`config.mk`:
```
export PLATFORM = ihp-sg13g2
export DESIGN_NAME = alu_seq_flags
export DESIGN_NICKNAME = d
export VERILOG_FILES = /design/src/rtl/alu_seq_flags.sv
export SDC_FILE = /design/constraint.sdc
export NUM_CORES = 1
export LEC_CHECK = 0
export ABC_AREA = 1
export BUFFER_PORTS_ARGS = -buffer_cell sg13g2_buf_2
export CORE_MARGIN = 20
export CORE_UTILIZATION = 35
export CTS_CLUSTER_DIAMETER = 120
export DETAILED_ROUTE_END_ITERATION = 8
export GPL_TIMING_DRIVEN = 1
export PLACE_DENSITY = 0.57
export SYNTH_ARGS = -nofsm -noshare
export SYNTH_HDL_FRONTEND = slang
export SYNTH_SLANG_ARGS = --single-unit
```
`constraint.sdc`:
```
create_clock -name clk -period 3.8 [get_ports clk]
set_input_delay 0.19 -clock clk [delete_from_list [all_inputs] [get_ports clk]]
set_output_delay 0.19 -clock clk [all_outputs]
set_load 0.005 [all_outputs]
```
`src/rtl/alu_seq_flags.sv`:
```
// Clocked ALU with valid/ready handshakes on both sides: add/sub with stored carry,
// unsigned compares, and iterative shifts, returning a registered result with Z/N/C/V/ERR.
module alu_seq_flags #(
  parameter int WIDTH      = 32,
  parameter int SHIFT_STEP = 1
) (
  input  logic             clk,
  input  logic             rst,
  input  logic             in_valid,
  output logic             in_ready,
  input  logic [WIDTH-1:0] a,
  input  logic [WIDTH-1:0] b,
  input  logic [5:0]       op_code,
  output logic             out_valid,
  input  logic             out_ready,
  output logic [WIDTH-1:0] result,
  output logic             z,
  output logic             n,
  output logic             c,
  output logic             v,
  output logic             err
);

  localparam int KW = $clog2(WIDTH + 1);
  localparam logic [WIDTH-1:0] WIDTH_B = WIDTH'(WIDTH);
  localparam logic [KW-1:0]    WIDTH_K = KW'(WIDTH);
  localparam logic [KW-1:0]    STEP_K  = KW'(SHIFT_STEP);

  localparam logic [5:0] OP_ADC = 6'b010000;
  localparam logic [5:0] OP_SBC = 6'b010001;
  localparam logic [5:0] OP_ADD = 6'b010010;
  localparam logic [5:0] OP_SUB = 6'b010011;
  localparam logic [5:0] OP_EQ  = 6'b100000;
  localparam logic [5:0] OP_NE  = 6'b100001;
  localparam logic [5:0] OP_LE  = 6'b100010;
  localparam logic [5:0] OP_GT  = 6'b100011;
  localparam logic [5:0] OP_SLL = 6'b110000;
  localparam logic [5:0] OP_SRL = 6'b110001;
  localparam logic [5:0] OP_SRA = 6'b110010;

  typedef enum logic [1:0] {IDLE, SHIFT, DONE} state_t;

  state_t           state;
  logic [WIDTH-1:0] sh_q;
  logic [KW-1:0]    rem_q;
  logic [1:0]       sh_kind_q;

  logic             accept;
  logic [KW-1:0]    k_in;
  logic [WIDTH-1:0] op_res;
  logic             op_c;
  logic             op_v;
  logic             op_err;
  logic             go_shift;
  logic [KW-1:0]    step;
  logic [KW-1:0]    rem_nxt;
  logic [WIDTH-1:0] sh_nxt;

  // Returns {v, c, sum}; the borrow of a subtract falls out as bit WIDTH of the
  // (WIDTH+1)-bit difference.
  function automatic logic [WIDTH+1:0] addsub(input logic [WIDTH-1:0] x,
                                              input logic [WIDTH-1:0] y,
                                              input logic             sub,
                                              input logic             cin);
    logic [WIDTH:0] r;
    logic           ov;
    if (sub) begin
      r  = {1'b0, x} - {1'b0, y} - {{WIDTH{1'b0}}, cin};
      ov = (x[WIDTH-1] != y[WIDTH-1]) && (r[WIDTH-1] != x[WIDTH-1]);
    end else begin
      r  = {1'b0, x} + {1'b0, y} + {{WIDTH{1'b0}}, cin};
      ov = (x[WIDTH-1] == y[WIDTH-1]) && (r[WIDTH-1] != x[WIDTH-1]);
    end
    return {ov, r};
  endfunction

  function automatic logic [WIDTH-1:0] shift_by(input logic [WIDTH-1:0] x,
                                                input logic [1:0]       kind,
                                                input logic [KW-1:0]    amt);
    logic signed [WIDTH-1:0] xs;
    xs = x;
    case (kind)
      2'b00:   return x << amt;
      2'b01:   return x >> amt;
      2'b10:   return xs >>> amt;
      default: return x;
    endcase
  endfunction

  assign in_ready = !rst && (state == IDLE || (state == DONE && out_ready));
  assign accept   = in_valid && in_ready;
  assign k_in     = (b >= WIDTH_B) ? WIDTH_K : b[KW-1:0];

  always_comb begin
    op_res   = '0;
    op_c     = c;
    op_v     = v;
    op_err   = 1'b0;
    go_shift = 1'b0;
    case (op_code)
      OP_ADC: {op_v, op_c, op_res} = addsub(a, b, 1'b0, c);
      OP_SBC: {op_v, op_c, op_res} = addsub(a, b, 1'b1, c);
      OP_ADD: {op_v, op_c, op_res} = addsub(a, b, 1'b0, 1'b0);
      OP_SUB: {op_v, op_c, op_res} = addsub(a, b, 1'b1, 1'b0);
      OP_EQ:  op_res = {{(WIDTH-1){1'b0}}, a == b};
      OP_NE:  op_res = {{(WIDTH-1){1'b0}}, a != b};
      OP_LE:  op_res = {{(WIDTH-1){1'b0}}, a <= b};
      OP_GT:  op_res = {{(WIDTH-1){1'b0}}, a > b};
      OP_SLL, OP_SRL, OP_SRA: begin
        if (k_in == '0) op_res = a;
        else            go_shift = 1'b1;
      end
      default: op_err = 1'b1;
    endcase
  end

  always_comb begin
    step    = (rem_q < STEP_K) ? rem_q : STEP_K;
    rem_nxt = rem_q - step;
    sh_nxt  = shift_by(sh_q, sh_kind_q, step);
  end

  // Control and architectural outputs
  always_ff @(posedge clk) begin
    if (rst) begin
      state     <= IDLE;
      out_valid <= 1'b0;
      result    <= '0;
      z         <= 1'b0;
      n         <= 1'b0;
      c         <= 1'b0;
      v         <= 1'b0;
      err       <= 1'b0;
    end else begin
      case (state)
        IDLE, DONE: begin
          if (accept) begin
            err <= op_err;
            c   <= op_c;
            v   <= op_v;
            if (go_shift) begin
              state     <= SHIFT;
              out_valid <= 1'b0;
            end else begin
              result    <= op_res;
              z         <= (op_res == '0);
              n         <= op_res[WIDTH-1];
              state     <= DONE;
              out_valid <= 1'b1;
            end
          end else if (state == DONE && out_ready) begin
            state     <= IDLE;
            out_valid <= 1'b0;
          end
        end
        SHIFT: begin
          if (rem_nxt == '0) begin
            result    <= sh_nxt;
            z         <= (sh_nxt == '0);
            n         <= sh_nxt[WIDTH-1];
            state     <= DONE;
            out_valid <= 1'b1;
          end
        end
        default: begin
          state     <= IDLE;
          out_valid <= 1'b0;
        end
      endcase
    end
  end

  // Shift working registers carry no reset; they are loaded on every shift accept
  always_ff @(posedge clk) begin
    if (accept && go_shift) begin
      sh_q      <= a;
      rem_q     <= k_in;
      sh_kind_q <= op_code[1:0];
    end else if (state == SHIFT) begin
      sh_q  <= sh_nxt;
      rem_q <= rem_nxt;
    end
  end

endmodule
```
---- Word-level counts from Yosys, hierarchy flattened ----
Cells that the tools add are included.
operators by class
  $add $sub $neg .......................... 5
  order comparisons ....................... 4
  equal/unequal tests ..................... 27
  shift operators ......................... 3
  mux-type cells .......................... 36
  reductions and logical operators ........ 26
operator list
  kind                   number
  $pmux W32 S9           1
  $mux W32               6
  $pmux W32 S3           1
  $logic_not A32 Y1      2
  $pmux W32 S2           1
  $eq A6 B6 Y1 const B   7
  $add A32 B32 Y33       1
  $add A33 B1 Y33        1
  $sub A32 B32 Y33       1
  $sub A33 B1 Y33        1
  $eq A32 B32 Y1         1
  $ge A32 B6 Y1 const B  1
  $gt A32 B32 Y1         1
  $le A32 B32 Y1         1
  $ne A32 B32 Y1         1
  $shl A32 B6 Y32        1
  $shr A32 B6 Y32        1
  $sshr A32 B6 Y32       1
  $eq A6 B5 Y1 const B   4
  $mux W6                4
  $mux W1                13
  $logic_not A6 Y1       2
  $reduce_or A11 Y1      1
  $logic_and A1 B1 Y1    8
  22 further kinds       39
storage, ports and cells
  register bits after elaboration ......... 80
  input bits .............................. 74
  output and inout port bits .............. 39
  word-level logic and storage cells ...... 112

---- Longest topological paths before layout ----
Gate-level depths: netlist of run 1.
  word-level depth ........................ 9
  depth in mapped cells ................... 46
  mapped depth without buffers ............ 45

---- Least setup slack after synthesis of run 1 ----
No wires, ideal clock.
  kind .................................... input-to-reg
  start ................................... in a[1]
  end ..................................... reg v
  setup time .............................. 0.118 ns
  arrival time ............................ 3.157 ns
  data required time ...................... 3.682 ns
  setup slack ............................. 0.525 ns
  stages .................................. 40
  path buffers ............................ 1
  cell sequence ........................... buf_8 xnor2_1 nand2_2 nand2_2 nand2_2 nand2_2 nand2_2 nand2_2 nand2_2 nand2_2 nand2_2 nand2_2 nand2_2 nand2_2 nand2_2 o21ai_1 xnor2_1 nand2_2 [4 not listed] nor2b_2 nand2_2 nor2_2 nand3_1 nor2_2 nand3_1 nor3_2 nand4_1 nor3_1 nand3_1 nand2_2 nand2_2 nand2_1 nand2_1 nand3_1 nand2_1 nor2_2 nor2b_2
between the ends
  word-level cells in the longest chain between the ends .. 5
  elaborated cells on any way between the ends .. 13
  those cells by class .................... 4 x add/sub; 4 x eq/ne; 1 x mux; 4 x reduce/logical
ends and longest elaborated chain
  what                                                  line    text
  start, declared                                       11      input logic [WIDTH-1:0] a,
  $sub A32 B32 Y33 or $add A32 B32 Y33 (tied branches)  68, 71
  $sub A33 B1 Y33 or $add A33 B1 Y33 (tied branches)    68, 71
  $ne A1 B1 Y1 (on tied branches)                       69, 72
  $logic_and A1 B1 Y1 (on tied branches)                69, 72
  $pmux W1 S4 (*)                                       100     case (op_code)
  end signal, assigned                                  140     v <= op_v;
  end, declared                                         20      output logic v,
Every way passes the cells marked *; elsewhere a longest branch is shown, timed or not.
A chain may end at the register's enable or synchronous reset.

---- Worst setup path after layout of run 1 ----
  start ................................... in a[1]
  end ..................................... reg z
between the ends
  word-level cells in the longest chain between the ends .. 7
  elaborated cells on any way between the ends .. 14
  those cells by class .................... 4 x add/sub; 2 x order compare; 2 x eq/ne; 5 x mux; 1 x reduce/logical
ends and longest elaborated chain
  what                                                  line    text
  $sub A32 B32 Y33 or $add A32 B32 Y33 (tied branches)  68, 71
  $sub A33 B1 Y33 or $add A33 B1 Y33 (tied branches)    68, 71
  $pmux W32 S9 (*)                                      100
  $logic_not A32 Y1 (*)                                 146     z <= (op_res == '0);
  $mux W1 (*)                                           141     if (go_shift) begin
  $mux W1 (*)                                           137     if (accept) begin
  $pmux W1 S2 (*)                                       135     case (state)
  end signal, assigned                                  146
  end signal, assigned                                  159     z <= (sh_nxt == '0);
  end, declared                                         17      output logic z,
Every way passes the cells marked *; elsewhere a longest branch is shown, timed or not. The select of a mux whose other input is x is not followed.

==> results.toml, run 1 <==
[run_status]
status = "finished, violations left"
violations = "fanout limit"

[logic_synthesis]
ys.warnings.count = 1
synth_cells = 1596
netlist_area_um2 = 16600
ys_seq_elements = 78
yosysUniqueCellTypes = 33
synth_area_per_cell_um2 = 10.4
seq_area_frac_synth = 0.230

[die]
rows = 56
die_area_um2 = 66500
core_area_um2 = 46000
die_h_um = 258
die_w_um = 258
start_util = 0.361
tapCellCount = 0
pin_count = 113

[critical_path]
crit_start = "a[1]"
cp_max_fo = 6
arrival_ns = 3.75
path_class = "input port to register"
critical_path_required_ns = 3.96
path_common_cell = "nand2_2"
timing.rr.start = "c"
cpPeakStageDelay_ns = 0.21
cp-end-kind = "register"
cp-start-kind = "input port"
cp_slowest_cell = "xnor2_1"

[cts]
numClockSinks = 78
cts_root_buf = "buf_8"
holdBufCountCts = 0
clk_path_buf_depth = 2
cts.clk_slew.worst_paths_ns = 0.03
cts_tree = "built"
insertion_delay_ns = 0.30
htree_levels = 4
cts_buffers = 17

[route]
vias = 10828
ant_nets = 0
avgViaCountPerCell = 5.88
drt-initial-drc-count = 706
wirelength_um = 47700
avgRoutedWirePerCell_um = 25.9
route.detailed.drc = 0
dr.pass1.iters = 5

[finish]
fin_util = 0.418
area_delta_synth_final_pct = 15.6
drive_gt1_frac = 0.113
finalInstanceArea_um2 = 19200
nets = 1916
antenna_cells = 0
layout_commonest_cell = "nand2_1"
fillers = 3139
mostFrequentLayoutCells = "nand2_1 (320), nor2_1 (218), inv_1 (203)"

[global_routing]
grt_pass1_vias = 10784
grt_antenna_before_repair = 0
grt_pass1_wl_um = 71300
track_usage = 0.0936
overflow = 0
grt_max_degree = 17

[sta]
period_minus_slack_ns = 3.59
finalMaxSlewViolations = 0
drv_fanout = 1
tns_ns = 0
hold_violations = 0
fin_crit_sh = 0.943
clock_skew_ns = 0.00516
maxClockFrequency_mhz = 279
setup_violations = 0
slew-limit-headroom = 0.823
tightest_slew_ns = 0.444

[placement]
place_hpwl_um = 40700
placed_area_um2 = 18300
place_congestion = 0.541
io_buffer_count = 112

[worst_hold_path]
hold_path_class = "input port to register"
hp-start = "rst"

[power]
cellLeakagePower_uw = 1.72
p_total_uw = 3210
p_per_area_nw_per_um2 = 167
peakVddDrop_v = 0.00781

[run]
max_cap_violations = 0
flip-flops by register name, indices dropped and copies added, names as in the netlist:
signal and cells:
err 1, state 2, rem_q 6, c 1, sh_kind_q 2, sh_q 32, result 32, z 1
v 1
cell type report:
| cell class | instances | area [um2] | share of cell area |
|---|---|---|---|
| clock inverter | 2 | 10.9 | 0.000566 |
| tie | 78 | 566 | 0.0294 |
| timing repair buffer | 209 | 1730 | 0.0899 |
| inverter | 208 | 1140 | 0.0595 |
| clock buffer | 17 | 749 | 0.0390 |
| multi-input combinational | 1250 | 11200 | 0.583 |
| sequential | 78 | 3820 | 0.199 |
per-layer routing:
layer   vias up  GRT usage  wire (um)
Metal2     4912      0.218      23400
Metal5        -          0          8
Metal1     5662          -          -
Metal4        4    0.00485       2170
Metal3      250      0.158      22100
where the power goes:
part	switching [uW]	total (uW)	internal (uW)
clock	281	914	631
combinational	565	892	327
sequential	90.1	1410	1320
total	937	3210	2280
synthesized netlist by cell type:
cell type  instances  area, um2
a21o_1            20        254
a21oi_1          135       1220
a221oi_1          18        261
a22oi_1           29        315
and2_1            13        118
and3_1             2       25.4
and3_2             1       12.7
buf_1             56        406
buf_2              1       9.07
buf_8              2       47.2
dfrbpq_1          78       3820
inv_1            202       1100
inv_2              6       43.5
nand2_1          321       2330
nand2_2           32        348
nand2b_1          47        426
nand2b_2           2       29.0
nand3_1          117       1060
nand3b_1           9        114
nand4_1           24        261
nor2_1           218       1580
nor2_2            23        250
nor2b_1           19        172
nor2b_2            2       25.4
nor3_1            20        181
nor3_2             4       65.3
nor4_1             9       98.0
o21ai_1          118       1070
or2_1              1       9.07
or4_1              1       14.5
tiehi              1       7.26
xnor2_1           58        842
xor2_1             7        102
path summary, 6_finish.rpt:
check / to / slack, ns / cells past startpoint
worst min register to register: err / 0.30 / 2
worst max-delay path: z / 0.21 / 40
worst max register to register: z / 0.31 / 34
worst min-delay path: result[4] / 0.07 / 2
per-stage QoR:
step | setup WS (ns) | cells | hold slack (ns)
finish | 0.215 | 1842 | 0.0697
global route | -0.00661 | 1842 | 0.0530
CTS | 0.198 | 1825 | 0.0478
detailed placement | -0.0686 | 1806 | 0.289
global placement | 0.0248 | 1806 | 0.291
floorplan | 0.525 | 1673 | 0.279
critical path, delay by kind of cell:
family	cells	cell delay [ns]
AND/OR/NAND/NOR	34	2.82
XOR/XNOR	2	0.39
buffers and inverters	2	0.24
AO/OA/AOI/OAI	2	0.15
cell families after synthesis:
kind of cell / after synthesis / share of synthesized area
simple gates: 865 / 0.429
compound gates: 320 / 0.188
buf+inv: 267 / 0.0966
flops: 78 / 0.230
xor+xnor: 65 / 0.0567
other cells: 1 / 0.000436
timing repair:
item	CTS	global route
endpoints found under the hold margin	0	0
gates resized for setup	0	6
setup endpoints to repair	0	8
setup buffers	0	17
(Power assumes the default switching activity.)
==> run 2: changes to the inputs <==
- CORE_MARGIN: 20 -> unset
==> run 2 against run 1 <==
  * The run still ends with fanout limit unresolved
  * Wire length decreased by 0.17%
  * Clock power about the same
  * Clock-buffer cell count unchanged
  * Worst hold slack improved by 0.0016 ns
  * Sequential power about the same
  * Worst setup slack improved by 0.065 ns
  * Final area about the same
  * Cell count about the same
==> results.toml, run 2 (synthesis gave the netlist of run 1 again) <==
[run_status]
status = "finished, violations left"
violations = "fanout limit"

[cts]
holdBufCountCts = 0
htree_levels = 4
clk_path_buf_depth = 2
insertion_delay_ns = 0.30
cts_root_buf = "buf_8"
cts_tree = "built"
numClockSinks = 78
cts_buffers = 17
cts.clk_slew.worst_paths_ns = 0.03

[sta]
fin_crit_sh = 0.926
slew-limit-headroom = 0.855
period_minus_slack_ns = 3.52
clock_skew_ns = 0.0117
finalMaxSlewViolations = 0
hold_violations = 0
drv_fanout = 1
maxClockFrequency_mhz = 284
setup_violations = 0
tightest_slew_ns = 0.363
tns_ns = 0

[finish]
drive_gt1_frac = 0.112
fillers = 3226
register_area_um2 = 3820
finalInstanceArea_um2 = 19200
area_delta_synth_final_pct = 15.6
mostFrequentLayoutCells = "nand2_1 (319), nor2_1 (218), inv_1 (203)"
antenna_cells = 0
layout_commonest_cell = "nand2_1"
largestRegisters = "result (32), sh_q (32), rem_q (6)"
multi_input_area_um2 = 11200
instances_no_fill = 1841
nets = 1915

[placement]
place_congestion = 0.534
place_hpwl_um = 40700
dp.cells = 1811
io_buffer_count = 112
placed_area_um2 = 18400

[route]
route.detailed.drc = 0
avgRoutedWirePerCell_um = 25.8
ant_nets = 0
avgViaCountPerCell = 5.95
vias = 10947
drt-initial-drc-count = 668
dr.pass1.iters = 5
wirelength_um = 47600

[die]
tapCellCount = 0
start_util = 0.355
rows = 57
die_h_um = 253
die_w_um = 253
core_area_um2 = 46800
die_area_um2 = 64000
pin_count = 113

[critical_path]
cp-start-kind = "input port"
critical_path_required_ns = 3.98
crit_start = "b[0]"
path_class = "input port to register"
timing.rr.start = "c"
path_common_cell = "nor2_2"
cp_slowest_cell = "nor3_1"
cp_max_fo = 5
arrival_ns = 3.70
cp-end-kind = "register"
cpPeakStageDelay_ns = 0.19

[run]
max_cap_violations = 0

[global_routing]
grt_antenna_before_repair = 0
track_usage = 0.0967
grt_pass1_wl_um = 71700
overflow = 0
grt_max_degree = 17
grt_pass1_vias = 10814

[power]
peakVddDrop_v = 0.00358
p_per_area_nw_per_um2 = 168
cellLeakagePower_uw = 1.77

[worst_hold_path]
hp-start = "rst"
hold_path_class = "input port to register"
## run 2: critical path, delay by kind of cell
| kind | cells | cell delay (ns) |
|---|---|---|
| AO/OA/AOI/OAI | 3 | 0.27 |
| XOR/XNOR | 1 | 0.15 |
| buffers and inverters | 4 | 0.47 |
| AND/OR/NAND/NOR | 24 | 2.59 |
## run 2: layout make-up
cell class / count / share of cell area
clock buffers: 17 / 0.0390
clock inverters: 2 / 0.000566
inverters: 208 / 0.0596
multi-input cells: 1250 / 0.583
flip-flops and latches: 78 / 0.199
tie cells: 78 / 0.0295
repair buffers: 208 / 0.0894
## run 2: repair_timing
action / 4_1_cts / 5_1_grt
endpoints found under the setup margin: 0 / 7
hold endpoints to repair: 0 / 0
resized for setup: 0 / 7
setup buffers: 0 / 11
## run 2: path summary, 6_finish.rpt
| path | cells after the start | to | slack (ns) |
|---|---|---|---|
| setup / recovery | 32 | z | 0.28 |
| hold / removal | 2 | result[4] | 0.07 |
| setup reg to reg | 34 | z | 0.29 |
| hold reg to reg | 2 | result[24] | 0.30 |
## run 2: metrics by stage
step                      hold WS, ns  utilization  power, uW  worst slack, ns
after floorplan                 0.279            -       2010            0.525
after global placement          0.296        0.392       2290           0.0568
after detailed placement        0.300        0.392       2300          -0.0572
after CTS                      0.0532        0.408       3220            0.198
after global routing           0.0443        0.410       3390          -0.0155
final                          0.0713        0.410       3220            0.279
## run 2: metal layers
metal | routed length [um] | global-route usage | vias up
Metal2 | 23400 | 0.232 | 4944
Metal3 | 21700 | 0.160 | 333
Metal5 | 11 | 0 | -
Metal4 | 2480 | 0.00209 | 2
Metal1 | - | - | 5668
## run 2: report_power, final
group          internal [uW]  switching, uW
Sequential              1320           90.8
Combinational            329            569
Clock                    631            282
Total                   2280            941
==> run 3: changes to the inputs <==
- CAP_MARGIN: unset -> 5
- CELL_PAD_IN_SITES_DETAIL_PLACEMENT: unset -> 1
- CELL_PAD_IN_SITES_GLOBAL_PLACEMENT: unset -> 1
- PLACE_DENSITY: 0.57 -> 0.72
==> run 3 against run 2 <==
  * The flow still finishes with violations (fanout limit)
  * Worst hold slack lost 0.019 ns
  * First-iteration DRC count grew 9.0%
  * Cell count grew 0.98%
  * Via count grew 0.34%
  * Wire length grew 7.8%
  * Largest power group unchanged
==> results.toml, run 3 (synthesis gave the netlist of run 1 again) <==
[run_status]
status = "finished, violations left"
violations = "fanout limit"

[power]
peakVddDrop_v = 0.00257
p_per_area_nw_per_um2 = 167
power.share.clock = 0.283
cellLeakagePower_uw = 1.59
p_sw_uw = 964
power_switching_share = 0.297
pwr-share-comb = 0.282
pwr-share-seq = 0.435
internal-power_uw = 2280

[finish]
mostFrequentLayoutCells = "nand2_1 (317), nor2_1 (217), inv_1 (203)"
fin_util = 0.414
drive_gt1_frac = 0.115
finalInstanceArea_um2 = 19400
nets = 1933
area_delta_synth_final_pct = 16.6
largestRegisters = "result (32), sh_q (32), rem_q (6)"
layout_commonest_cell = "nand2_1"
antenna_cells = 0

[global_routing]
grt_pass1_vias = 11384
grt_max_degree = 17
overflow = 0
track_usage = 0.104
grt_pass1_wl_um = 77800
grt_antenna_before_repair = 0

[route]
wirelength_um = 51300
highest-signal-layer = "Metal4"
wl_metal3_um = 22800
dr.pass1.iters = 5
vias = 10984
avgViaCountPerCell = 5.91
wl_metal4_um = 1820
drt-initial-drc-count = 728
avgRoutedWirePerCell_um = 27.6
ant_nets = 0
wl_metal2_um = 26700
route.detailed.drc = 0

[cts]
cts_buffers = 17
cts_root_buf = "buf_8"
cts.clk_slew.worst_paths_ns = 0.03
holdBufCountCts = 0
cts_tree = "built"
insertion_delay_ns = 0.30
numClockSinks = 78
clk_path_buf_depth = 2
htree_levels = 4

[sta]
fin_crit_sh = 0.926
hold_violations = 0
period_minus_slack_ns = 3.52
layout_setup_ws_ns = 0.281
clock_skew_ns = 0.00930
slew-limit-headroom = 0.838
finalMaxSlewViolations = 0
tightest_slew_ns = 0.406
maxClockFrequency_mhz = 284
setup_violations = 0
drv_fanout = 1

[critical_path]
cp-start-kind = "input port"
critical_path_required_ns = 3.97
path_common_cell = "nor2_2"
arrival_ns = 3.69
cp_slowest_cell = "xnor2_1"
path_class = "input port to register"
cp_max_fo = 4
cpPeakStageDelay_ns = 0.17
cp_num_buf_inv = 7
cp-end-kind = "register"
crit_family = "simple AND/OR/NAND/NOR gates"

[run]
max_cap_violations = 0

[placement]
io_buffer_count = 112
place_hpwl_um = 43900
place_congestion = 0.499
placed_area_um2 = 18400
place_ws_ns = -0.0368

[die]
die_h_um = 253
rows = 57
core_area_um2 = 46800
tapCellCount = 0
start_util = 0.355
die_w_um = 253
pin_count = 113
die_area_um2 = 64000

[worst_hold_path]
hold_path_class = "input port to register"
[run 3: cell count changes in the layout (fill, tap and decap cells not counted), sizes merged]
| cell | before | now |
|---|---|---|
| buf | 225 | 243 |
[run 3: final timing paths]
check	startpoint	to	slack, ns	cells after the start
worst min-delay path	rst	result[4]	0.05	2
worst max-delay path	b[0]	z	0.28	37
worst min register to register	result[0]	result[0]	0.30	2
worst max register to register	c	z	0.32	35
[run 3: cell type report]
type                    instances  area (um2)
clock buffers                  17         749
clock inverters                 2        10.9
fillers                      3807       27500
inverters                     208        1150
multi-input cells            1250       11200
flip-flops and latches         78        3820
tie cells                      78         566
repair buffers                226        1860
[run 3: repair_timing]
item / in CTS / in global routing
setup buffers: 0 / 30
resized for setup: 0 / 12
setup endpoints to repair: 0 / 8
[run 3: power by group through the flow]
| stage | clock network (uW) | logic, uW | registers [uW] |
|---|---|---|---|
| detailed placement | 0 | 892 | 1420 |
| floorplan | 0 | 627 | 1380 |
| global route | 960 | 1020 | 1430 |
| finish | 919 | 914 | 1410 |
| CTS | 927 | 897 | 1410 |
| global placement | 0 | 875 | 1420 |
[run 3: metal layers]
metal / vias to the layer above / global-route usage
Metal3: 229 / 0.167
Metal1: 5696 / -
Metal2: 5059 / 0.258
Metal4: 0 / 0.00196
Metal5: - / 0
[run 3: per-stage QoR]
stage | hold slack (ns) | power, uW | std cells | setup TNS (ns)
after global placement | 0.293 | 2290 | 1810 | 0
after CTS | 0.0247 | 3240 | 1829 | 0
final | 0.0524 | 3250 | 1859 | 0
after detailed placement | 0.297 | 2320 | 1810 | -0.0368
after floorplan | 0.279 | 2010 | 1673 | 0
after global routing | 0.0431 | 3410 | 1859 | -0.172
